This design was run with a modified .lib file in place of the original IHP SG13G2 PDK's. Gate delays, capacitances and power were changed (see the excerpt below), so these are not the results of the original IHP SG13G2. The PDK's .lef, .gds and wire RC files are unchanged.

### src/rtl/seq_shift_add_mult8_if.sv
// Operand/product handshake bundle for the sequential shift-and-add multiplier.
// The producer/consumer side uses the master modport, the multiplier uses slave.
interface seq_shift_add_mult8_if #(
  parameter int WIDTH = 8
);
  logic                 in_valid;
  logic                 in_ready;
  logic [WIDTH-1:0]     a;
  logic [WIDTH-1:0]     b;
  logic                 out_valid;
  logic                 out_ready;
  logic [2*WIDTH-1:0]   product;
  logic                 busy;

  modport master (
    output in_valid, a, b, out_ready,
    input  in_ready, out_valid, product, busy
  );

  modport slave (
    input  in_valid, a, b, out_ready,
    output in_ready, out_valid, product, busy
  );
endinterface

### src/rtl/seq_shift_add_mult8.sv
// Iterative unsigned radix-2 shift-and-add multiplier.
// One partial-product addition per clock through a generate/propagate carry
// adder; an operand pair is accepted in IDLE, WIDTH BUSY edges build the
// product in {ACC, Q}, and the result is presented in DONE until taken.
module seq_shift_add_mult8 #(
  parameter int WIDTH = 8
) (
  input  logic                clk,
  input  logic                rst,
  seq_shift_add_mult8_if.slave bus
);

  localparam int CW = $clog2(WIDTH + 1);
  localparam logic [CW-1:0] LAST_ITER = CW'(WIDTH - 1);
  localparam logic [CW-1:0] ONE_CNT   = CW'(1);

  typedef enum logic [1:0] {
    IDLE = 2'd0,
    BUSY = 2'd1,
    DONE = 2'd2
  } state_t;

  state_t               state_r;
  logic [WIDTH-1:0]     m_r;
  logic [WIDTH-1:0]     acc_r;
  logic [WIDTH-1:0]     q_r;
  logic [CW-1:0]        count_r;
  logic                 out_valid_r;
  logic                 busy_r;
  logic [2*WIDTH-1:0]   product_r;

  logic [WIDTH:0]       sum_s;
  logic [WIDTH-1:0]     acc_next_s;
  logic [WIDTH-1:0]     q_next_s;
  logic                 last_s;

  // WIDTH + WIDTH -> WIDTH+1 add using generate/propagate carry terms;
  // the carry out lands in the top bit so nothing is lost.
  function automatic logic [WIDTH:0] cla_add(
    input logic [WIDTH-1:0] x,
    input logic [WIDTH-1:0] y
  );
    logic [WIDTH-1:0] g;
    logic [WIDTH-1:0] p;
    logic [WIDTH:0]   c;
    g = x & y;
    p = x ^ y;
    c = {(WIDTH + 1){1'b0}};
    for (int i = 0; i < WIDTH; i++) begin
      c[i+1] = g[i] | (p[i] & c[i]);
    end
    return {c[WIDTH], p ^ c[WIDTH-1:0]};
  endfunction

  // Partial-product step: add M when the current multiplier bit is set,
  // then shift the WIDTH+1-bit sum right into {ACC, Q}.
  always_comb begin
    sum_s = {(WIDTH + 1){1'b0}};
    if (q_r[0]) begin
      sum_s = cla_add(acc_r, m_r);
    end else begin
      sum_s = {1'b0, acc_r};
    end
    acc_next_s = sum_s[WIDTH:1];
    q_next_s   = {sum_s[0], q_r[WIDTH-1:1]};
    last_s     = (count_r == LAST_ITER);
  end

  // Control FSM and datapath registers; reset aborts any operation in flight.
  always_ff @(posedge clk) begin
    if (rst) begin
      state_r     <= IDLE;
      m_r         <= {WIDTH{1'b0}};
      acc_r       <= {WIDTH{1'b0}};
      q_r         <= {WIDTH{1'b0}};
      count_r     <= {CW{1'b0}};
      out_valid_r <= 1'b0;
      busy_r      <= 1'b0;
      product_r   <= {(2 * WIDTH){1'b0}};
    end else begin
      case (state_r)
        IDLE: begin
          if (bus.in_valid) begin
            m_r     <= bus.a;
            q_r     <= bus.b;
            acc_r   <= {WIDTH{1'b0}};
            count_r <= {CW{1'b0}};
            busy_r  <= 1'b1;
            state_r <= BUSY;
          end else begin
            state_r <= IDLE;
          end
        end
        BUSY: begin
          acc_r   <= acc_next_s;
          q_r     <= q_next_s;
          count_r <= count_r + ONE_CNT;
          if (last_s) begin
            product_r   <= {acc_next_s, q_next_s};
            out_valid_r <= 1'b1;
            busy_r      <= 1'b0;
            state_r     <= DONE;
          end else begin
            state_r <= BUSY;
          end
        end
        DONE: begin
          if (bus.out_ready) begin
            out_valid_r <= 1'b0;
            state_r     <= IDLE;
          end else begin
            state_r <= DONE;
          end
        end
        default: begin
          out_valid_r <= 1'b0;
          busy_r      <= 1'b0;
          state_r     <= IDLE;
        end
      endcase
    end
  end

  // Acceptance is gated by rst so no operand is taken on a reset edge.
  assign bus.in_ready  = (state_r == IDLE) && !rst;
  assign bus.out_valid = out_valid_r;
  assign bus.product   = product_r;
  assign bus.busy      = busy_r;

endmodule
### src/flat_wrapper.sv
// flat-port wrapper written by rule: the top's interface ports become plain ports
module seq_shift_add_mult8_flat 
#(
  parameter int WIDTH = 8
)
  (clk, rst, bus_in_valid, bus_a, bus_b, bus_out_ready, bus_in_ready, bus_out_valid, bus_product, bus_busy);
  seq_shift_add_mult8_if #(.WIDTH(WIDTH)) bus_i ();
  input  logic clk;
  input  logic rst;
  input wire logic [$bits(bus_i.in_valid)-1:0] bus_in_valid;
  input wire logic [$bits(bus_i.a)-1:0] bus_a;
  input wire logic [$bits(bus_i.b)-1:0] bus_b;
  input wire logic [$bits(bus_i.out_ready)-1:0] bus_out_ready;
  output wire logic [$bits(bus_i.in_ready)-1:0] bus_in_ready;
  output wire logic [$bits(bus_i.out_valid)-1:0] bus_out_valid;
  output wire logic [$bits(bus_i.product)-1:0] bus_product;
  output wire logic [$bits(bus_i.busy)-1:0] bus_busy;
  assign bus_i.in_valid = bus_in_valid;
  assign bus_i.a = bus_a;
  assign bus_i.b = bus_b;
  assign bus_i.out_ready = bus_out_ready;
  assign bus_in_ready = bus_i.in_ready;
  assign bus_out_valid = bus_i.out_valid;
  assign bus_product = bus_i.product;
  assign bus_busy = bus_i.busy;
  seq_shift_add_mult8 #(.WIDTH(WIDTH)) u_core (.clk(clk), .rst(rst), .bus(bus_i));
endmodule
### config.mk
export PLATFORM = ihp-sg13g2
export DESIGN_NAME = seq_shift_add_mult8_flat
export DESIGN_NICKNAME = d
export VERILOG_FILES = /design/src/rtl/seq_shift_add_mult8_if.sv /design/src/rtl/seq_shift_add_mult8.sv /design/src/flat_wrapper.sv
export SDC_FILE = /design/constraint.sdc
export NUM_CORES = 1
export LEC_CHECK = 0
export BUFFER_PORTS_ARGS = -buffer_cell sg13g2_buf_2
export CAP_MARGIN = 0
export CORE_MARGIN = 24
export CORE_UTILIZATION = 55
export DETAILED_ROUTE_END_ITERATION = 10
export GPL_TIMING_DRIVEN = 0
export LIB_FILES = /design/modified/sg13g2_stdcell_typ_1p20V_25C.lib
export PLACE_DENSITY = 0.82
export SLEW_MARGIN = 5
export SYNTH_ARGS = -nofsm -noshare
export SYNTH_HDL_FRONTEND = slang
export SYNTH_SLANG_ARGS = --single-unit
### constraint.sdc
create_clock -name clk -period 1.2 [get_ports clk]
set_input_delay 0.18 -clock clk [delete_from_list [all_inputs] [get_ports clk]]
set_output_delay 0.18 -clock clk [all_outputs]
set_load 0.05 [all_outputs]
### ihp-sg13g2_excerpts/config.mk
# Some lines of ihp-sg13g2/config.mk
# A value set with ?= is a default, which the design's own settings replace.
export DONT_USE_CELLS += \
sg13g2_lgcp_1 \
sg13g2_sighold \
sg13g2_slgcp_1 \
sg13g2_dfrbp_2
export MIN_ROUTING_LAYER    ?= Metal2
export MAX_ROUTING_LAYER    ?= Metal5
### ihp-sg13g2_excerpts/tech.lef
# Some lines of ihp-sg13g2/lef/sg13g2_tech.lef
LAYER Metal1
  TYPE ROUTING ;
  DIRECTION HORIZONTAL ;
  PITCH 0.42 ;
  WIDTH 0.16 ;
END Metal1
LAYER Metal2
  TYPE ROUTING ;
  DIRECTION VERTICAL ;
  PITCH 0.48 ;
  WIDTH 0.20 ;
END Metal2
LAYER Metal3
  TYPE ROUTING ;
  DIRECTION HORIZONTAL ;
  PITCH 0.42 ;
  WIDTH 0.20 ;
END Metal3
LAYER Metal4
  TYPE ROUTING ;
  DIRECTION VERTICAL ;
  PITCH 0.48 ;
  WIDTH 0.20 ;
END Metal4
LAYER Metal5
  TYPE ROUTING ;
  DIRECTION HORIZONTAL ;
  PITCH 0.42 ;
  WIDTH 0.20 ;
END Metal5
# Some lines of ihp-sg13g2/lef/sg13g2_stdcell.lef
SITE CoreSite
  CLASS CORE ;
  SIZE 0.48 BY 3.78 ;
END CoreSite
### ihp-sg13g2_excerpts/setRC.tcl
# Some lines of ihp-sg13g2/setRC.tcl
# Resistance in kohm and capacitance in pF, per um of wire. Final timing uses extracted values instead.
set_layer_rc -layer Metal2 -resistance 2.53519E-03 -capacitance 1.69121E-04
set_layer_rc -layer Metal3 -resistance 1.54329E-03 -capacitance 1.82832E-04
set_layer_rc -layer Metal4 -resistance 6.31424E-04 -capacitance 1.66454E-04
set_layer_rc -layer Metal5 -resistance 6.84051E-04 -capacitance 8.57431E-05
set_wire_rc -signal -resistance 2.07259E-03 -capacitance 1.73072E-04
set_wire_rc -clock -resistance 2.48603E-03 -capacitance 1.44812E-04
### ihp-sg13g2_excerpts/modified/cells.lib
/* Modified .lib (not the original IHP SG13G2 values) */
/* Excerpt of the modified library that the flow read. It holds, for a selection of cell families,
   the type with the most instances after synthesis (run 1). Some cells of the worst setup path
   after layout (run 1) are included. Delay tables are given for some arcs of that path, cut to the
   rows and columns near its slews and loads. Where several tables fit an arc's edges, the slowest
   sets its delay; tables that set no delay on this path are left out. Further tables are examples,
   with their first few index points only. Other cells, attributes and tables are omitted. */
/* /design/modified/sg13g2_stdcell_typ_1p20V_25C.lib (modified) */
library (sg13g2_stdcell_typ_1p20V_25C) {
  delay_model : table_lookup;
  capacitive_load_unit (1,pf);
  leakage_power_unit : "1pW";
  time_unit : "1ns";
  voltage_unit : "1V";
  nom_voltage : 1.2;
  power_lut_template (POWER_7x7ds1) {
    variable_1 : input_transition_time;
    variable_2 : total_output_net_capacitance;
  }
  lu_table_template (TIMING_DELAY_7x7ds1) {
    variable_1 : input_net_transition;
    variable_2 : total_output_net_capacitance;
  }
  power_lut_template (passive_POWER_7x1ds1) {
    variable_1 : input_transition_time;
  }
  cell (sg13g2_a21oi_1) {
    area : 9.072;
    cell_leakage_power : 76.6996;
    pin (Y) {
      direction : "output";
      function : "!((A1*A2)+B1)";
      timing () {
        related_pin : "A2";
        timing_sense : negative_unate;
        timing_type : combinational;
        cell_fall (TIMING_DELAY_7x7ds1) {
          index_1 ("0.174, 0.3294");
          index_2 ("0.001, 0.0234, 0.039");
          values ( \
            "0.0631046, 0.143467, 0.189793", \
            "0.0812723, 0.180267, 0.231975" \
          );
        }
      }
      internal_power () {
        related_pin : "B1";
        rise_power (POWER_7x7ds1) {
          index_1 ("0.0186, 0.0966");
          index_2 ("0.001, 0.0234, 0.039");
          values ( \
            "0.00216068, 0.00259179, 0.00255202", \
            "0.00210341, 0.00235201, 0.00239829" \
          );
        }
      }
    }
    pin (A1) {
      direction : "input";
      capacitance : 0.0036167;
      rise_capacitance : 0.0035831;
      fall_capacitance : 0.0036503;
    }
    pin (A2) {
      direction : "input";
      capacitance : 0.00365939;
      rise_capacitance : 0.00371498;
      fall_capacitance : 0.00360379;
    }
    pin (B1) {
      direction : "input";
      capacitance : 0.00345395;
      rise_capacitance : 0.00353856;
      fall_capacitance : 0.00336935;
    }
  }
  cell (sg13g2_and2_1) {
    area : 9.072;
    cell_leakage_power : 173.389;
    pin (X) {
      direction : "output";
      function : "(A*B)";
      timing () {
        related_pin : "A";
        timing_sense : positive_unate;
        timing_type : combinational;
        cell_rise (TIMING_DELAY_7x7ds1) {
          index_1 ("0.0186, 0.0966");
          index_2 ("0.001, 0.0234, 0.039");
          values ( \
            "0.0623196, 0.126977, 0.168058", \
            "0.092578, 0.15815, 0.19916" \
          );
        }
      }
    }
    pin (A) {
      direction : "input";
      capacitance : 0.00254256;
      rise_capacitance : 0.00254437;
      fall_capacitance : 0.00254074;
    }
    pin (B) {
      direction : "input";
      capacitance : 0.00253612;
      rise_capacitance : 0.0025895;
      fall_capacitance : 0.00248274;
    }
  }
  cell (sg13g2_buf_1) {
    area : 7.2576;
    cell_leakage_power : 90.4599;
    pin (X) {
      direction : "output";
      function : "A";
      timing () {
        related_pin : "A";
        timing_sense : positive_unate;
        timing_type : combinational;
        cell_rise (TIMING_DELAY_7x7ds1) {
          index_1 ("0.0186, 0.0966, 0.174");
          index_2 ("0.001, 0.0234, 0.039, 0.0648, 0.108");
          values ( \
            "0.0462218, 0.107243, 0.147769, 0.214662, 0.326401", \
            "0.0771661, 0.138782, 0.179374, 0.246162, 0.358072", \
            "0.0965228, 0.158824, 0.199339, 0.266239, 0.378" \
          );
        }
      }
    }
    pin (A) {
      direction : "input";
      capacitance : 0.0028066;
      rise_capacitance : 0.00284299;
      fall_capacitance : 0.00277022;
    }
  }
  cell (sg13g2_dfrbpq_1) {
    area : 48.9888;
    cell_leakage_power : 336.941;
    pin (Q) {
      direction : "output";
      function : "IQ";
      timing () {
        related_pin : "CLK";
        timing_sense : non_unate;
        timing_type : rising_edge;
        cell_rise (TIMING_DELAY_7x7ds1) {
          index_1 ("0.0186, 0.0966");
          index_2 ("0.039, 0.0648, 0.108");
          values ( \
            "0.190708, 0.242454, 0.328524", \
            "0.218256, 0.269745, 0.355872" \
          );
        }
      }
    }
    pin (CLK) {
      direction : "input";
      capacitance : 0.00279738;
      rise_capacitance : 0.00299904;
      fall_capacitance : 0.0025621;
      internal_power () {
        rise_power (passive_POWER_7x1ds1) {
          index_1 ("0.0186, 0.0966, 0.174");
          values ( \
            "0.0100526, 0.00970106, 0.00972508" \
          );
        }
      }
    }
    pin (D) {
      direction : "input";
      capacitance : 0.00143382;
      rise_capacitance : 0.00142363;
      fall_capacitance : 0.00144402;
    }
    pin (RESET_B) {
      direction : "input";
      capacitance : 0.00513753;
      rise_capacitance : 0.00514756;
      fall_capacitance : 0.00512916;
    }
    ff (IQ,IQN) {
      clear : "RESET_B'";
      clocked_on : "CLK";
      next_state : "D";
    }
  }
  cell (sg13g2_inv_1) {
    area : 5.4432;
    cell_leakage_power : 78.754;
    pin (Y) {
      direction : "output";
      function : "!(A)";
      timing () {
        related_pin : "A";
        timing_sense : negative_unate;
        timing_type : combinational;
        cell_fall (TIMING_DELAY_7x7ds1) {
          index_1 ("0.0966, 0.174");
          index_2 ("0.039, 0.0648, 0.108");
          values ( \
            "0.0870699, 0.11965, 0.173043", \
            "0.109856, 0.14552, 0.200465" \
          );
        }
      }
    }
    pin (A) {
      direction : "input";
      capacitance : 0.00326889;
      rise_capacitance : 0.00332789;
      fall_capacitance : 0.00320991;
    }
  }
  cell (sg13g2_mux2_1) {
    area : 18.144;
    cell_leakage_power : 273.436;
    pin (X) {
      direction : "output";
      function : "(!S*A0)+(S*A1)";
      timing () {
        related_pin : "A0";
        timing_sense : positive_unate;
        timing_type : combinational;
        cell_rise (TIMING_DELAY_7x7ds1) {
          index_1 ("0.0186, 0.0966, 0.174");
          index_2 ("0.001, 0.0234, 0.039");
          values ( \
            "0.0513233, 0.0972002, 0.126037", \
            "0.0743939, 0.120487, 0.149386", \
            "0.0900933, 0.136767, 0.165759" \
          );
        }
      }
    }
    pin (A0) {
      direction : "input";
      capacitance : 0.0025303;
      rise_capacitance : 0.00256894;
      fall_capacitance : 0.00249165;
    }
    pin (A1) {
      direction : "input";
      capacitance : 0.002625;
      rise_capacitance : 0.00266348;
      fall_capacitance : 0.00258651;
    }
    pin (S) {
      direction : "input";
      capacitance : 0.00459578;
      rise_capacitance : 0.0046379;
      fall_capacitance : 0.00455367;
    }
  }
  cell (sg13g2_nand2_1) {
    area : 7.2576;
    cell_leakage_power : 92.62;
    pin (Y) {
      direction : "output";
      function : "!(A*B)";
      timing () {
        related_pin : "A";
        timing_sense : negative_unate;
        timing_type : combinational;
        cell_rise (TIMING_DELAY_7x7ds1) {
          index_1 ("0.0186, 0.0966");
          index_2 ("0.001, 0.0234");
          values ( \
            "0.0129493, 0.0495104", \
            "0.0249122, 0.0738224" \
          );
        }
      }
      internal_power () {
        related_pin : "B";
        rise_power (POWER_7x7ds1) {
          index_1 ("0.0186, 0.0966, 0.174");
          index_2 ("0.001, 0.0234, 0.039");
          values ( \
            "0.0017647, 0.00189817, 0.00187584", \
            "0.00162669, 0.00177502, 0.00177972", \
            "0.00173194, 0.00171923, 0.0017528" \
          );
        }
      }
    }
    pin (A) {
      direction : "input";
      capacitance : 0.00285707;
      rise_capacitance : 0.00289836;
      fall_capacitance : 0.00281578;
    }
    pin (B) {
      direction : "input";
      capacitance : 0.00294834;
      rise_capacitance : 0.00306507;
      fall_capacitance : 0.0028316;
    }
  }
  cell (sg13g2_nor2_1) {
    area : 7.2576;
    cell_leakage_power : 97.8497;
    pin (Y) {
      direction : "output";
      function : "!(A+B)";
      timing () {
        related_pin : "B";
        timing_sense : negative_unate;
        timing_type : combinational;
        cell_rise (TIMING_DELAY_7x7ds1) {
          index_1 ("0.0186, 0.0966, 0.174");
          index_2 ("0.001, 0.0234");
          values ( \
            "0.0230384, 0.109125", \
            "0.0379069, 0.132072", \
            "0.0459382, 0.153692" \
          );
        }
      }
    }
    pin (A) {
      direction : "input";
      capacitance : 0.0031319;
      rise_capacitance : 0.00310255;
      fall_capacitance : 0.00316126;
    }
    pin (B) {
      direction : "input";
      capacitance : 0.00300663;
      rise_capacitance : 0.00308255;
      fall_capacitance : 0.0029307;
    }
  }
  cell (sg13g2_o21ai_1) {
    area : 9.072;
    cell_leakage_power : 122.841;
    pin (Y) {
      direction : "output";
      function : "!((A1+A2)*B1)";
      timing () {
        related_pin : "B1";
        timing_sense : negative_unate;
        timing_type : combinational;
        when : "(!A1 * A2)";
        cell_rise (TIMING_DELAY_7x7ds1) {
          index_1 ("0.0186, 0.0966, 0.174");
          index_2 ("0.001, 0.0234, 0.039");
          values ( \
            "0.0175616, 0.0695882, 0.104621", \
            "0.0334946, 0.0986615, 0.134456", \
            "0.0418832, 0.122912, 0.161638" \
          );
        }
      }
    }
    pin (A1) {
      direction : "input";
      capacitance : 0.00397843;
      rise_capacitance : 0.00408773;
      fall_capacitance : 0.00386913;
    }
    pin (A2) {
      direction : "input";
      capacitance : 0.00394191;
      rise_capacitance : 0.0041625;
      fall_capacitance : 0.00372132;
    }
    pin (B1) {
      direction : "input";
      capacitance : 0.00378736;
      rise_capacitance : 0.00389355;
      fall_capacitance : 0.00368118;
    }
  }
  cell (sg13g2_or4_1) {
    area : 14.5152;
    cell_leakage_power : 98.0461;
    pin (X) {
      direction : "output";
      function : "(A+B+C+D)";
      timing () {
        related_pin : "A";
        timing_sense : positive_unate;
        timing_type : combinational;
        cell_rise (TIMING_DELAY_7x7ds1) {
          index_1 ("0.0186, 0.0966, 0.174");
          index_2 ("0.001, 0.0234, 0.039");
          values ( \
            "0.051338, 0.104265, 0.137846", \
            "0.0840788, 0.13689, 0.170482", \
            "0.106703, 0.160453, 0.193922" \
          );
        }
      }
    }
    pin (A) {
      direction : "input";
      capacitance : 0.00243258;
      rise_capacitance : 0.00244496;
      fall_capacitance : 0.0024202;
    }
    pin (B) {
      direction : "input";
      capacitance : 0.00234732;
      rise_capacitance : 0.00238032;
      fall_capacitance : 0.00231434;
    }
    pin (C) {
      direction : "input";
      capacitance : 0.00231653;
      rise_capacitance : 0.00236445;
      fall_capacitance : 0.00226861;
    }
    pin (D) {
      direction : "input";
      capacitance : 0.00223935;
      rise_capacitance : 0.00233738;
      fall_capacitance : 0.00214133;
    }
  }
  cell (sg13g2_tiehi) {
    area : 7.2576;
    cell_leakage_power : 46.4529;
    pin (L_HI) {
      direction : "output";
      function : "1";
    }
  }
  cell (sg13g2_xnor2_1) {
    area : 14.5152;
    cell_leakage_power : 225.93;
    pin (Y) {
      direction : "output";
      function : "!(A^B)";
      timing () {
        related_pin : "A";
        timing_sense : non_unate;
        timing_type : combinational;
        cell_rise (TIMING_DELAY_7x7ds1) {
          index_1 ("0.0186, 0.0966, 0.174");
          index_2 ("0.001, 0.0234, 0.039");
          values ( \
            "0.0320937, 0.109985, 0.163045", \
            "0.0483433, 0.128964, 0.182239", \
            "0.0584378, 0.145357, 0.199091" \
          );
        }
      }
    }
    pin (A) {
      direction : "input";
      capacitance : 0.0069148;
      rise_capacitance : 0.00695563;
      fall_capacitance : 0.00687398;
    }
    pin (B) {
      direction : "input";
      capacitance : 0.00625862;
      rise_capacitance : 0.00628482;
      fall_capacitance : 0.00623242;
    }
  }
}
The following results are with the modified .lib, not the original.
Cells and area after synthesis (run 1), for the excerpt's cell types
{"cell": "nand2_1", "count": 61, "area_um2": 442.7}
{"cell": "dfrbpq_1", "count": 48, "area_um2": 2351.5}
{"cell": "a21oi_1", "count": 35, "area_um2": 317.5}
{"cell": "nor2_1", "count": 27, "area_um2": 196.0}
{"cell": "o21ai_1", "count": 24, "area_um2": 217.7}
{"cell": "inv_1", "count": 18, "area_um2": 98.0}
{"cell": "buf_1", "count": 14, "area_um2": 101.6}
{"cell": "xnor2_1", "count": 5, "area_um2": 72.6}
{"cell": "or4_1", "count": 4, "area_um2": 58.1}
{"cell": "and2_1", "count": 4, "area_um2": 36.3}
{"cell": "mux2_1", "count": 1, "area_um2": 18.1}
{"cell": "tiehi", "count": 1, "area_um2": 7.3}
{"cell": "types not in the excerpt (22)", "count": 96, "area_um2": 1086.4}
{"cell": "total", "count": 338, "area_um2": 5003.7}

Worst setup path after layout (run 1), arc by arc
With extracted wires. A load is pins plus wire; the timer also models wire resistance, so a delay can differ from the table's value at that load.
{"block": "layout_launch", "path_kind": "reg2reg", "launch_clock_arrival_ns": 0.2192}
{"cell": "dfrbpq_1", "pins": "CLK->Q", "edge_in_out": "rise->rise", "wire_delay_in_ns": 0.0000, "input_slew_ns": 0.0413, "fanout": 7, "output_load_pF": 0.0432, "arc_delay_ns": 0.2067}
{"cell": "inv_1", "pins": "A->Y", "edge_in_out": "rise->fall", "wire_delay_in_ns": 0.0008, "input_slew_ns": 0.1296, "fanout": 8, "output_load_pF": 0.0475, "arc_delay_ns": 0.1074}
{"cell": "o21ai_1", "pins": "B1->Y", "edge_in_out": "fall->rise", "wire_delay_in_ns": 0.0007, "input_slew_ns": 0.0904, "fanout": 2, "output_load_pF": 0.0091, "arc_delay_ns": 0.0553}
{"cell": "buf_1", "pins": "A->X", "edge_in_out": "rise->rise", "wire_delay_in_ns": 0.0001, "input_slew_ns": 0.0817, "fanout": 3, "output_load_pF": 0.0136, "arc_delay_ns": 0.1057}
{"cell": "buf_2", "pins": "A->X", "edge_in_out": "rise->rise", "wire_delay_in_ns": 0.0000, "input_slew_ns": 0.0599, "fanout": 8, "output_load_pF": 0.0487, "arc_delay_ns": 0.1385}
{"cell": "buf_1", "pins": "A->X", "edge_in_out": "rise->rise", "wire_delay_in_ns": 0.0002, "input_slew_ns": 0.0986, "fanout": 3, "output_load_pF": 0.0158, "arc_delay_ns": 0.1185}
{"cell": "buf_1", "pins": "A->X", "edge_in_out": "rise->rise", "wire_delay_in_ns": 0.0001, "input_slew_ns": 0.0683, "fanout": 8, "output_load_pF": 0.0464, "arc_delay_ns": 0.1865}
{"cell": "a21oi_1", "pins": "A2->Y", "edge_in_out": "rise->fall", "wire_delay_in_ns": 0.0007, "input_slew_ns": 0.1802, "fanout": 1, "output_load_pF": 0.0036, "arc_delay_ns": 0.0734}
{"cell": "nor2_1", "pins": "B->Y", "edge_in_out": "fall->rise", "wire_delay_in_ns": 0.0000, "input_slew_ns": 0.0412, "fanout": 1, "output_load_pF": 0.0039, "arc_delay_ns": 0.0388}
{"block": "layout_path_end", "arrival_ns": 1.2526, "t_required_ns": 1.3348, "setup_slack_ns": 0.0822}

The following results are with the modified .lib, not the original.
==> impl_metrics.json, run 1 <==
{
  "synth_mux_area_share_pct": 0.363,
  "status": "complete, no violations",
  "hold_viol": 0,
  "gp_congestion": 0.466,
  "critPathMaxFanout": 8,
  "grt_pass1_wl_um": 16900,
  "vdd_drop_max_mv": 5.17,
  "num_tap_cells": 0,
  "pwr_density_cell_mw_per_mm2": 476,
  "max_cap_violations": 0,
  "syn-cell-area_mm2": 0.00500,
  "grt_usage_pct": 7.40,
  "worst_slew_margin_rel_pct": 90.8,
  "drv_fanout": 0,
  "use_metal3_pct": 11.4,
  "synth_top_area_share_pct": 47.0,
  "row_count": 24,
  "finClkSkew_ns": 0.00350,
  "die_height_um": 143,
  "ys.flop_type": "dfrbpq_1",
  "period_needed_ns": 1.12,
  "clock_sinks": 48,
  "start_util_pct": 58.0,
  "synth_commonest_cells": "nand2_1 (61), dfrbpq_1 (48), a21oi_1 (35)",
  "drc_errors": 0,
  "clk_latency_ns": 0.22,
  "routed_wirelength_um": 10700,
  "num_vias": 2786,
  "grt.busiest_layer": "Metal2",
  "hold_buffers": 0,
  "crit_top_cell": "buf_1",
  "clk_path_buf_depth": 2,
  "fin_cells": 456,
  "dp.cells": 446,
  "htreeDepth": 3,
  "metal4_usage_pct": 0.390,
  "avgRoutedWirePerCell_um": 23.5,
  "required_ns": 1.33,
  "fin_ws_ns": 0.0822,
  "die_w_um": 143,
  "crit_chain": "inv_1 -> o21ai_1 -> buf_1 -> buf_2 -> buf_1 -> buf_1 -> a21oi_1 -> nor2_1",
  "synthDistinctLibCells": 34,
  "core-area_mm2": 0.00862,
  "via_per_inst": 6.11,
  "synth_comb_area_leader": "simple AND/OR/NAND/NOR gates",
  "fin_util_pct": 69.7,
  "drt_iter0_drc": 182,
  "worst_pin_slew_ns": 0.230,
  "drt_first_pass_iters": 5,
  "yosysSeqAreaShare_pct": 47.0,
  "max_freq_mhz": 895,
  "synth_most_common_cell": "nand2_1",
  "grt_max_degree": 9,
  "cp_slowest_stage_delay_ns": 0.21,
  "ys_ff_latch": 48,
  "synthToLayoutAreaGrowth_pct": 20.2,
  "avgSynthCellArea_um2": 14.8,
  "ant_nets": 0,
  "insertedDiodeCount": 0,
  "first_global_vias": 2732,
  "start_kind": "register",
  "synth_xor_area_share_pct": 2.32,
  "slew_viol_final": 0,
  "ys_top_cells_by_area": "dfrbpq_1 (47%), nand2_1 (8.8%), a21oi_1 (6.3%), o21ai_1 (4.4%), nor2_1 (3.9%)",
  "timing.final.crit_share_pct": 93.1,
  "syn_inst": 338,
  "p_leak_uw": 0.152,
  "clk_pin_slew_ns": 0.04,
  "synth_compound_area_share_pct": 17.7,
  "place_ws_ns": 0.00786,
  "setup_viol": 0,
  "dp_hpwl_um": 8470,
  "synth_area_leader_cell": "dfrbpq_1",
  "metal2_usage_pct": 18.7,
  "cts_tree": "built",
  "port_buffers": 38,
  "cts_made_buffers": 9,
  "grt-ovfl-total": 0,
  "slowest_stage": "dfrbpq_1",
  "cts-root-buf": "buf_4",
  "die_area_mm2": 0.0206,
  "whs_ns": 0.0799,
  "finalSetupTns_ns": 0,
  "yosysWarningCount": 1,
  "antenna_found_initial": 0,
  "end_kind": "register",
  "finalNetCount": 478,
  "rsz0062_at_grt": "false",
  "hp-class": "in2reg",
  "arrival_ns": 1.25,
  "path_class": "reg2reg",
  "yosys.area_share.simple_pct": 27.9,
  "drive_gt1_share_pct": 13.4,
  "ios": 39
}
area by class of cell:
cell class / instances / area [um^2]
plain buffers: 16 / 134
clock buffers: 9 / 131
fillers: 440 / 2610
tie cells: 48 / 348
multi-input cells: 255 / 2420
repair buffers: 62 / 526
flip-flops and latches: 48 / 2350
inverters: 18 / 98.0
flip-flops by register name (all words and copies together), names as in the netlist:
| signal | cells |
|---|---|
| u_core.count_r | 4 |
| u_core.bus.product | 16 |
| u_core.m_r | 8 |
| u_core.bus.out_valid | 1 |
| u_core.q_r | 8 |
| u_core.acc_r | 8 |
| u_core.state_r | 2 |
| u_core.bus.busy | 1 |
placed cells by master, fill, tap and decap left out:
| cell | synthesis | layout |
|---|---|---|
| mux2_1 | 1 | 1 |
| or2_2 | 2 | 2 |
| nor2b_1 | 2 | 1 |
| nand3_1 | 17 | 17 |
| a21oi_1 | 35 | 35 |
| and3_1 | 1 | 1 |
| nor3_2 | 1 | 2 |
| nand4_1 | 4 | 4 |
| and2_1 | 4 | 4 |
| xnor2_1 | 5 | 5 |
| nor2_1 | 27 | 27 |
| nor2b_2 | 0 | 1 |
| xor2_1 | 3 | 3 |
| nor3_1 | 10 | 9 |
| nand2b_1 | 4 | 4 |
| nand3b_1 | 6 | 6 |
| a21oi_2 | 1 | 1 |
| or3_2 | 1 | 1 |
| or2_1 | 4 | 4 |
| inv_1 | 18 | 18 |
| a21o_1 | 4 | 4 |
| a221oi_1 | 12 | 12 |
| o21ai_1 | 24 | 24 |
| or3_1 | 2 | 2 |
| a22oi_1 | 10 | 10 |
| buf_2 | 1 | 43 |
| buf_8 | 1 | 1 |
| nand2_1 | 61 | 61 |
| buf_1 | 14 | 34 |
| or4_1 | 4 | 4 |
| nor4_1 | 7 | 7 |
| tiehi | 1 | 48 |
| and4_1 | 2 | 2 |
| buf_4 | 0 | 9 |
| nor2_2 | 1 | 1 |
| dfrbpq_1 | 48 | 48 |
worst max-delay path, delay by kind of cell (launching register included):
| kind | cells | cell delay (ns) |
|---|---|---|
| and+or+nand+nor | 1 | 0.04 |
| DFF | 1 | 0.21 |
| buffers and inverters | 5 | 0.67 |
| AOI/OAI and AO/OA | 2 | 0.13 |
cell families after synthesis:
logic type,count (synthesis)
AOI/OAI and AO/OA,86
xor gates and xnor gates,8
buffers and inverters,34
DFF,48
muxes,1
other,1
and+or+nand+nor,160
worst paths after layout:
check	endpoint	depth (start not counted)	slack, ns	start
worst max register to register	u_core.q_r[7]$_SDFFE_PP0P_	8	0.08	u_core.state_r[1]$_SDFF_PP0_
worst max-delay path	u_core.q_r[7]$_SDFFE_PP0P_	8	0.08	u_core.state_r[1]$_SDFF_PP0_
worst min register to register	u_core.bus.product[8]$_SDFFE_PP0P_	2	0.20	u_core.bus.product[8]$_SDFFE_PP0P_
worst min-delay path	u_core.m_r[1]$_SDFFE_PP0P_	3	0.08	bus_a[1]
through the flow:
stage / area [um^2] / power (uW)
after floorplan: 5350 / 2220
after global placement: 5690 / 2280
after detailed placement: 5860 / 2310
after CTS: 5990 / 2870
after global routing: 6010 / 2970
final: 6010 / 2860
layer usage:
| metal | vias to the layer above | wire length (um) |
|---|---|---|
| Metal5 | - | 0 |
| Metal3 | 109 | 4600 |
| Metal2 | 1255 | 5490 |
| Metal4 | 0 | 629 |
| Metal1 | 1422 | - |
power by group:
| group | switching, uW | internal, uW |
|---|---|---|
| combinational | 172 | 76.4 |
| sequential | 29.2 | 2010 |
| clock | 345 | 223 |
repair_timing:
| action | 4_1_cts | 5_1_grt |
|---|---|---|
| setup buffers | 0 | 1 |
| setup endpoints to repair | 5 | 16 |
| gates resized for setup | 1 | 4 |
| pin swaps | 0 | 1 |
Power figures use the tool's default switching activity.
==> run 2, diff against run 1 <==
==> constraint.sdc (replaced) <==
create_clock -name clk -period 1.2 [get_ports clk]
set_input_delay 0.06 -clock clk [delete_from_list [all_inputs] [get_ports clk]]
set_output_delay 0.06 -clock clk [all_outputs]
set_load 0.05 [all_outputs]
The following results are with the modified .lib, not the original.
==> impl_metrics.json, run 2 (same netlist as run 1, synthesis figures left out) <==
{
  "status": "complete, no violations",
  "die_height_um": 143,
  "ant_nets": 0,
  "hold_viol": 0,
  "seq_area_mm2": 0.00235,
  "min-delay-start": "bus_b[0]",
  "max_freq_mhz": 904,
  "finalSetupTns_ns": 0,
  "clk_latency_ns": 0.22,
  "die_area_mm2": 0.0206,
  "num_vias": 2790,
  "worst_slew_margin_rel_pct": 91.0,
  "grt_pass1_wl_um": 17300,
  "drt_iter0_drc": 163,
  "worst_r2r_endpoint": "u_core.bus.product[14]$_SDFFE_PP0P_",
  "first_global_vias": 2769,
  "min_to": "u_core.q_r[0]$_SDFFE_PP0P_",
  "end_kind": "register",
  "finClkSkew_ns": 0.00300,
  "rsz0062_at_grt": "false",
  "final_area_mm2": 0.00618,
  "holdPathStages": 5,
  "metal3_length_um": 4580,
  "synthToLayoutAreaGrowth_pct": 23.4,
  "fill_cells": 426,
  "arrival_ns": 1.25,
  "num_tap_cells": 0,
  "core-area_mm2": 0.00862,
  "max_cap_violations": 0,
  "row_count": 24,
  "grt-ovfl-total": 0,
  "required_ns": 1.34,
  "start_kind": "register",
  "clk_path_buf_depth": 2,
  "slew_viol_final": 0,
  "drive_gt1_share_pct": 13.1,
  "insertedDiodeCount": 0,
  "final_common_cell": "nand2_1",
  "clock_sinks": 48,
  "largest_reg_flops": 16,
  "cts_made_buffers": 9,
  "path_class": "reg2reg",
  "htreeDepth": 3,
  "worst_pin_slew_ns": 0.227,
  "timing.final.crit_share_pct": 92.2,
  "clk_pin_slew_ns": 0.04,
  "cts_tree": "built",
  "ff2ff_path_depth": 7,
  "grt_usage_pct": 7.59,
  "multi_input_area_mm2": 0.00242,
  "top_layer": "Metal4",
  "ff2ff_setup_slack_ns": 0.09,
  "post_dp_cell_area_mm2": 0.00586,
  "hp-class": "in2reg",
  "dp_hpwl_um": 8470,
  "via_per_inst": 5.99,
  "pwr_density_cell_mw_per_mm2": 466,
  "ios": 39,
  "drc_errors": 0,
  "period_needed_ns": 1.11,
  "avgRoutedWirePerCell_um": 23.6,
  "critPathMaxFanout": 8,
  "drv_fanout": 0,
  "wl_metal4_um": 756,
  "rr_startpoint": "u_core.q_r[0]$_SDFFE_PP0P_",
  "drt_first_pass_iters": 4,
  "port_buffers": 38,
  "mostFrequentLayoutCells": "nand2_1 (61), dfrbpq_1 (48), tiehi (48)",
  "die_w_um": 143,
  "start_util_pct": 58.0,
  "metal2_length_um": 5650,
  "routed_wirelength_um": 11000,
  "cts-root-buf": "buf_4",
  "grt_max_degree": 9,
  "finalNetCount": 488,
  "vdd_drop_max_mv": 5.44,
  "antenna_found_initial": 0,
  "setup_viol": 0,
  "gp_congestion": 0.466,
  "p_leak_uw": 0.147
}
-- run 2: area by class of cell --
class	instances	share of cell area, %
buffer	16	2.17
tie	48	5.64
multi-input combinational	255	39.2
inverter	18	1.59
sequential	48	38.1
timing repair buffer	72	11.2
clock buffer	9	2.12
-- run 2: power breakdown --
group / switching (uW) / internal, uW
sequential: 29.0 / 2010
clock: 345 / 223
combinational: 175 / 90.4
total: 550 / 2330
-- run 2: routing by layer --
layer	track usage, %	up-vias
Metal2	19.5	1238
Metal4	0.550	0
Metal5	0	-
Metal1	-	1439
Metal3	11.3	113
-- run 2: worst max-delay path by stage --
stage,from,end,slack [ns],cells past startpoint
after CTS,u_core.acc_r[2]$_SDFFE_PP0P_,u_core.bus.product[14]$_SDFFE_PP0P_,0.04,8
after detailed placement,u_core.state_r[1]$_SDFF_PP0_,u_core.bus.product[6]$_SDFFE_PP0P_,0.008,8
after floorplan,u_core.m_r[1]$_SDFFE_PP0P_,u_core.bus.product[14]$_SDFFE_PP0P_,0.32,6
final,u_core.q_r[0]$_SDFFE_PP0P_,u_core.bus.product[14]$_SDFFE_PP0P_,0.09,7
after global routing,u_core.state_r[1]$_SDFF_PP0_,u_core.q_r[7]$_SDFFE_PP0P_,0.005,8
after global placement,u_core.m_r[1]$_SDFFE_PP0P_,u_core.bus.product[14]$_SDFFE_PP0P_,0.19,6
-- run 2: through the flow --
stage / utilization [%] / hold WS, ns / worst slack [ns] / power, uW / cells
after floorplan: - / 0.128 / 0.324 / 2220 / 385
after global placement: 66.0 / 0.185 / 0.190 / 2280 / 423
after detailed placement: 67.9 / 0.186 / 0.00786 / 2310 / 446
after CTS: 71.2 / 0.00165 / 0.0406 / 2890 / 464
after global routing: 71.6 / 0.000683 / 0.00533 / 2990 / 466
final: 71.6 / 0.0140 / 0.0941 / 2880 / 466
-- run 2: worst max-delay path, stage by stage (launching register included) --
cell	delay, ns
dfrbpq_1	0.19
buf_1	0.13
buf_1	0.19
buf_1	0.15
buf_1	0.19
nand3_1	0.08
a21oi_1	0.07
nor3_2	0.02
-- run 2: what timing repair did --
item	4_1_cts	5_1_grt
resized for setup	1	4
hold endpoints to repair	9	1
hold buffers	9	1
setup buffers	0	1
setup endpoints to repair	5	16
pin swaps	0	1
==> run 3, diff against run 2 <==
--- a/config.mk
+++ b/config.mk
@@ -5,6 +5,7 @@
 export SDC_FILE = /design/constraint.sdc
 export NUM_CORES = 1
 export LEC_CHECK = 0
+export ABC_AREA = 1
 export BUFFER_PORTS_ARGS = -buffer_cell sg13g2_buf_2
 export CAP_MARGIN = 0
 export CORE_MARGIN = 24
@@ -12,7 +13,7 @@
 export DETAILED_ROUTE_END_ITERATION = 10
 export GPL_TIMING_DRIVEN = 0
 export LIB_FILES = /design/modified/sg13g2_stdcell_typ_1p20V_25C.lib
-export PLACE_DENSITY = 0.82
+export PLACE_DENSITY = 0.83
 export SLEW_MARGIN = 5
 export SYNTH_ARGS = -nofsm -noshare
 export SYNTH_HDL_FRONTEND = slang
The following results are with the modified .lib, not the original.
==> impl_metrics.json, run 3 <==
{
  "start_util_pct": 58.1,
  "hp-class": "in2reg",
  "vdd_drop_max_mv": 7.48,
  "cts_made_buffers": 9,
  "ys_top_cells_by_area": "dfrbpq_1 (51%), nand2_1 (8.5%), inv_1 (6.8%), o21ai_1 (6.5%), nor2_1 (4.9%)",
  "synthDistinctLibCells": 25,
  "grt_pass1_wl_um": 14600,
  "syn_inst": 320,
  "synth_commonest_cells": "inv_1 (58), nand2_1 (54), dfrbpq_1 (48)",
  "avgRoutedWirePerCell_um": 21.2,
  "worstSetupPathDepth": 13,
  "ys_ff_latch": 48,
  "via_per_inst": 5.20,
  "slew_viol_final": 0,
  "drive_gt1_share_pct": 14.5,
  "synth_top_area_share_pct": 50.8,
  "cts-root-buf": "buf_4",
  "clk_pin_slew_ns": 0.04,
  "worst_pin_slew_ns": 0.261,
  "num_vias": 2287,
  "drc_errors": 0,
  "crit_family": "buffers and inverters",
  "clk_path_buf_depth": 2,
  "rr_startpoint": "u_core.state_r[0]$_SDFF_PP0_",
  "end_kind": "register",
  "grt-ovfl-total": 0,
  "metal2_length_um": 4920,
  "die_area_mm2": 0.0195,
  "avgSynthCellArea_um2": 14.5,
  "routed_wirelength_um": 9310,
  "metal3_length_um": 3890,
  "grt_usage_pct": 6.75,
  "rsz0062_at_grt": "false",
  "row_count": 23,
  "finClkSkew_ns": 0.00501,
  "drt_iter0_drc": 180,
  "p_int_uw": 2460,
  "ios": 39,
  "insertedDiodeCount": 0,
  "comb_power_share_pct": 14.3,
  "crit_chain": "inv_1 -> nor2_2 -> buf_4 -> inv_1 -> buf_4 -> buf_2 -> nor2_2 -> buf_8 -> buf_2 -> o21ai_1 -> inv_1 -> o21ai_1 -> inv_1",
  "final_area_mm2": 0.00574,
  "required_ns": 1.34,
  "antenna_found_initial": 0,
  "startpoint": "u_core.state_r[0]$_SDFF_PP0_",
  "synthToLayoutAreaGrowth_pct": 24.0,
  "worst_slew_margin_rel_pct": 89.6,
  "htreeDepth": 3,
  "path_class": "reg2reg",
  "ant_nets": 0,
  "timing.final.crit_share_pct": 93.1,
  "grt_max_degree": 9,
  "crit_path_end": "u_core.bus.product[11]$_SDFFE_PP0P_",
  "max_freq_mhz": 895,
  "start_kind": "register",
  "place_ws_ns": -0.144,
  "pwr_density_cell_mw_per_mm2": 545,
  "synth_most_common_cell": "inv_1",
  "mostFrequentLayoutCells": "inv_1 (58), nand2_1 (54), dfrbpq_1 (48), tiehi (48), buf_2 (41)",
  "fin_ws_ns": 0.0828,
  "synth_area_leader_cell": "dfrbpq_1",
  "gp_congestion": 0.484,
  "setup_viol": 0,
  "post_dp_cell_area_mm2": 0.00542,
  "cp.buffers_inverters": 9,
  "ff2ff_setup_slack_ns": 0.08,
  "final_common_cell": "inv_1",
  "die_w_um": 140,
  "drv_fanout": 0,
  "cp_slowest_stage_delay_ns": 0.16,
  "swShare_pct": 21.4,
  "yosysWarningCount": 1,
  "die_height_um": 140,
  "p_switching_uw": 670,
  "crit_top_cell": "inv_1",
  "slowest_stage": "dfrbpq_1",
  "arrival_ns": 1.26,
  "period_needed_ns": 1.12,
  "port_buffers": 38,
  "wl_metal4_um": 496,
  "status": "complete, no violations",
  "syn-cell-area_mm2": 0.00463,
  "critPathMaxFanout": 8,
  "p_leak_uw": 0.134,
  "yosysSeqAreaShare_pct": 50.8,
  "clock_sinks": 48,
  "max_cap_violations": 0,
  "finalNetCount": 462,
  "worst_r2r_endpoint": "u_core.bus.product[11]$_SDFFE_PP0P_",
  "cts_tree": "built",
  "drt_first_pass_iters": 4,
  "core-area_mm2": 0.00797,
  "clk_latency_ns": 0.22,
  "first_global_vias": 2266,
  "hold_viol": 0,
  "largest_reg_flops": 16,
  "ff2ff_path_depth": 13,
  "dp_hpwl_um": 7480,
  "ys.flop_type": "dfrbpq_1",
  "num_tap_cells": 0,
  "power_frac_clock_pct": 17.9,
  "power_frac_seq_pct": 67.8
}
==> run 3: changes by cell type in the layout (fill, tap and decap cells not counted), moves of 5 or more <==
cell / previous run / this run
buf_4: 9 / 14
nand3_1: 17 / 5
a21oi_1: 35 / 19
buf_1: 34 / 19
o21ai_1: 24 / 33
nor4_1: 7 / 0
a221oi_1: 12 / 1
nand3b_1: 6 / 0
nand2_1: 61 / 54
inv_1: 18 / 58
a21o_1: 4 / 15
==> run 3: what timing repair did <==
item,in CTS,in global routing
pin swaps,1,1
setup buffers,2,1
hold buffers,9,0
hold endpoints to repair,9,0
resized for setup,4,4
setup endpoints to repair,12,12
==> run 3: logic make-up (layout without fill, tap and decap cells) <==
family / after synthesis / in the layout / share of synthesized area [%]
flip-flops: 48 / 48 / 50.8
other: 1 / 48 / 0.157
AND/OR/NAND/NOR: 114 / 114 / 19.4
AO/OA/AOI/OAI: 75 / 75 / 16.3
XOR/XNOR: 11 / 11 / 3.45
buffers and inverters: 71 / 144 / 9.91
==> run 3: worst reg2reg max path: cells and delay by family, from the launching register on <==
| family | cells | stage delay (ns) |
|---|---|---|
| DFF | 1 | 0.16 |
| buffers and inverters | 9 | 0.64 |
| AOI/OAI and AO/OA | 2 | 0.08 |
| and+or+nand+nor | 2 | 0.15 |
==> run 3: per-layer routing <==
| layer | GRT usage (%) | share of wire [%] |
|---|---|---|
| Metal2 | 17.6 | 53 |
| Metal3 | 10.3 | 42 |
| Metal4 | 0 | 5.3 |
| Metal5 | 0 | 0 |
==> run 3: cell type report <==
cell class / count / area [um^2]
plain buffers: 12 / 136
clock buffers: 9 / 131
fillers: 407 / 2230
inverters: 59 / 323
multi-input cells: 200 / 1810
flip-flops and latches: 48 / 2350
tie cells: 48 / 348
repair buffers: 64 / 640
==> run 3: power groups by stage <==
stage               sequential [uW]  clock [uW]  combinational (uW)
finish                         2120         561                 446
global route                   2130         658                 494
CTS                            2120         588                 441
detailed placement             2150           0                 421
global placement               2140           0                 393
floorplan                      2170           0                 266
==> run 3: metrics by stage <==
| step | hold WS [ns] | util, % | power [uW] | TNS, ns | cells |
|---|---|---|---|---|---|
| floorplan | 0.125 | - | 2430 | 0 | 367 |
| global placement | 0.182 | 66.7 | 2540 | 0 | 405 |
| detailed placement | 0.184 | 68.0 | 2570 | -1.50 | 419 |
| CTS | 0.00603 | 71.7 | 3150 | 0 | 439 |
| global route | 0.00990 | 72.0 | 3280 | 0 | 440 |
| finish | 0.0198 | 72.0 | 3130 | 0 | 440 |
==> run 3: worst min-delay path by stage <==
stage,end,slack (ns),start,cells after the start
after floorplan,u_core.m_r[4]$_SDFFE_PP0P_,0.12,bus_a[4],2
after global placement,u_core.m_r[4]$_SDFFE_PP0P_,0.18,bus_a[4],3
after detailed placement,u_core.m_r[4]$_SDFFE_PP0P_,0.18,bus_a[4],3
after CTS,u_core.state_r[1]$_SDFF_PP0_,0.006,bus_out_ready,4
after global routing,u_core.state_r[1]$_SDFF_PP0_,0.01,bus_out_ready,4
final,u_core.state_r[1]$_SDFF_PP0_,0.02,bus_out_ready,4
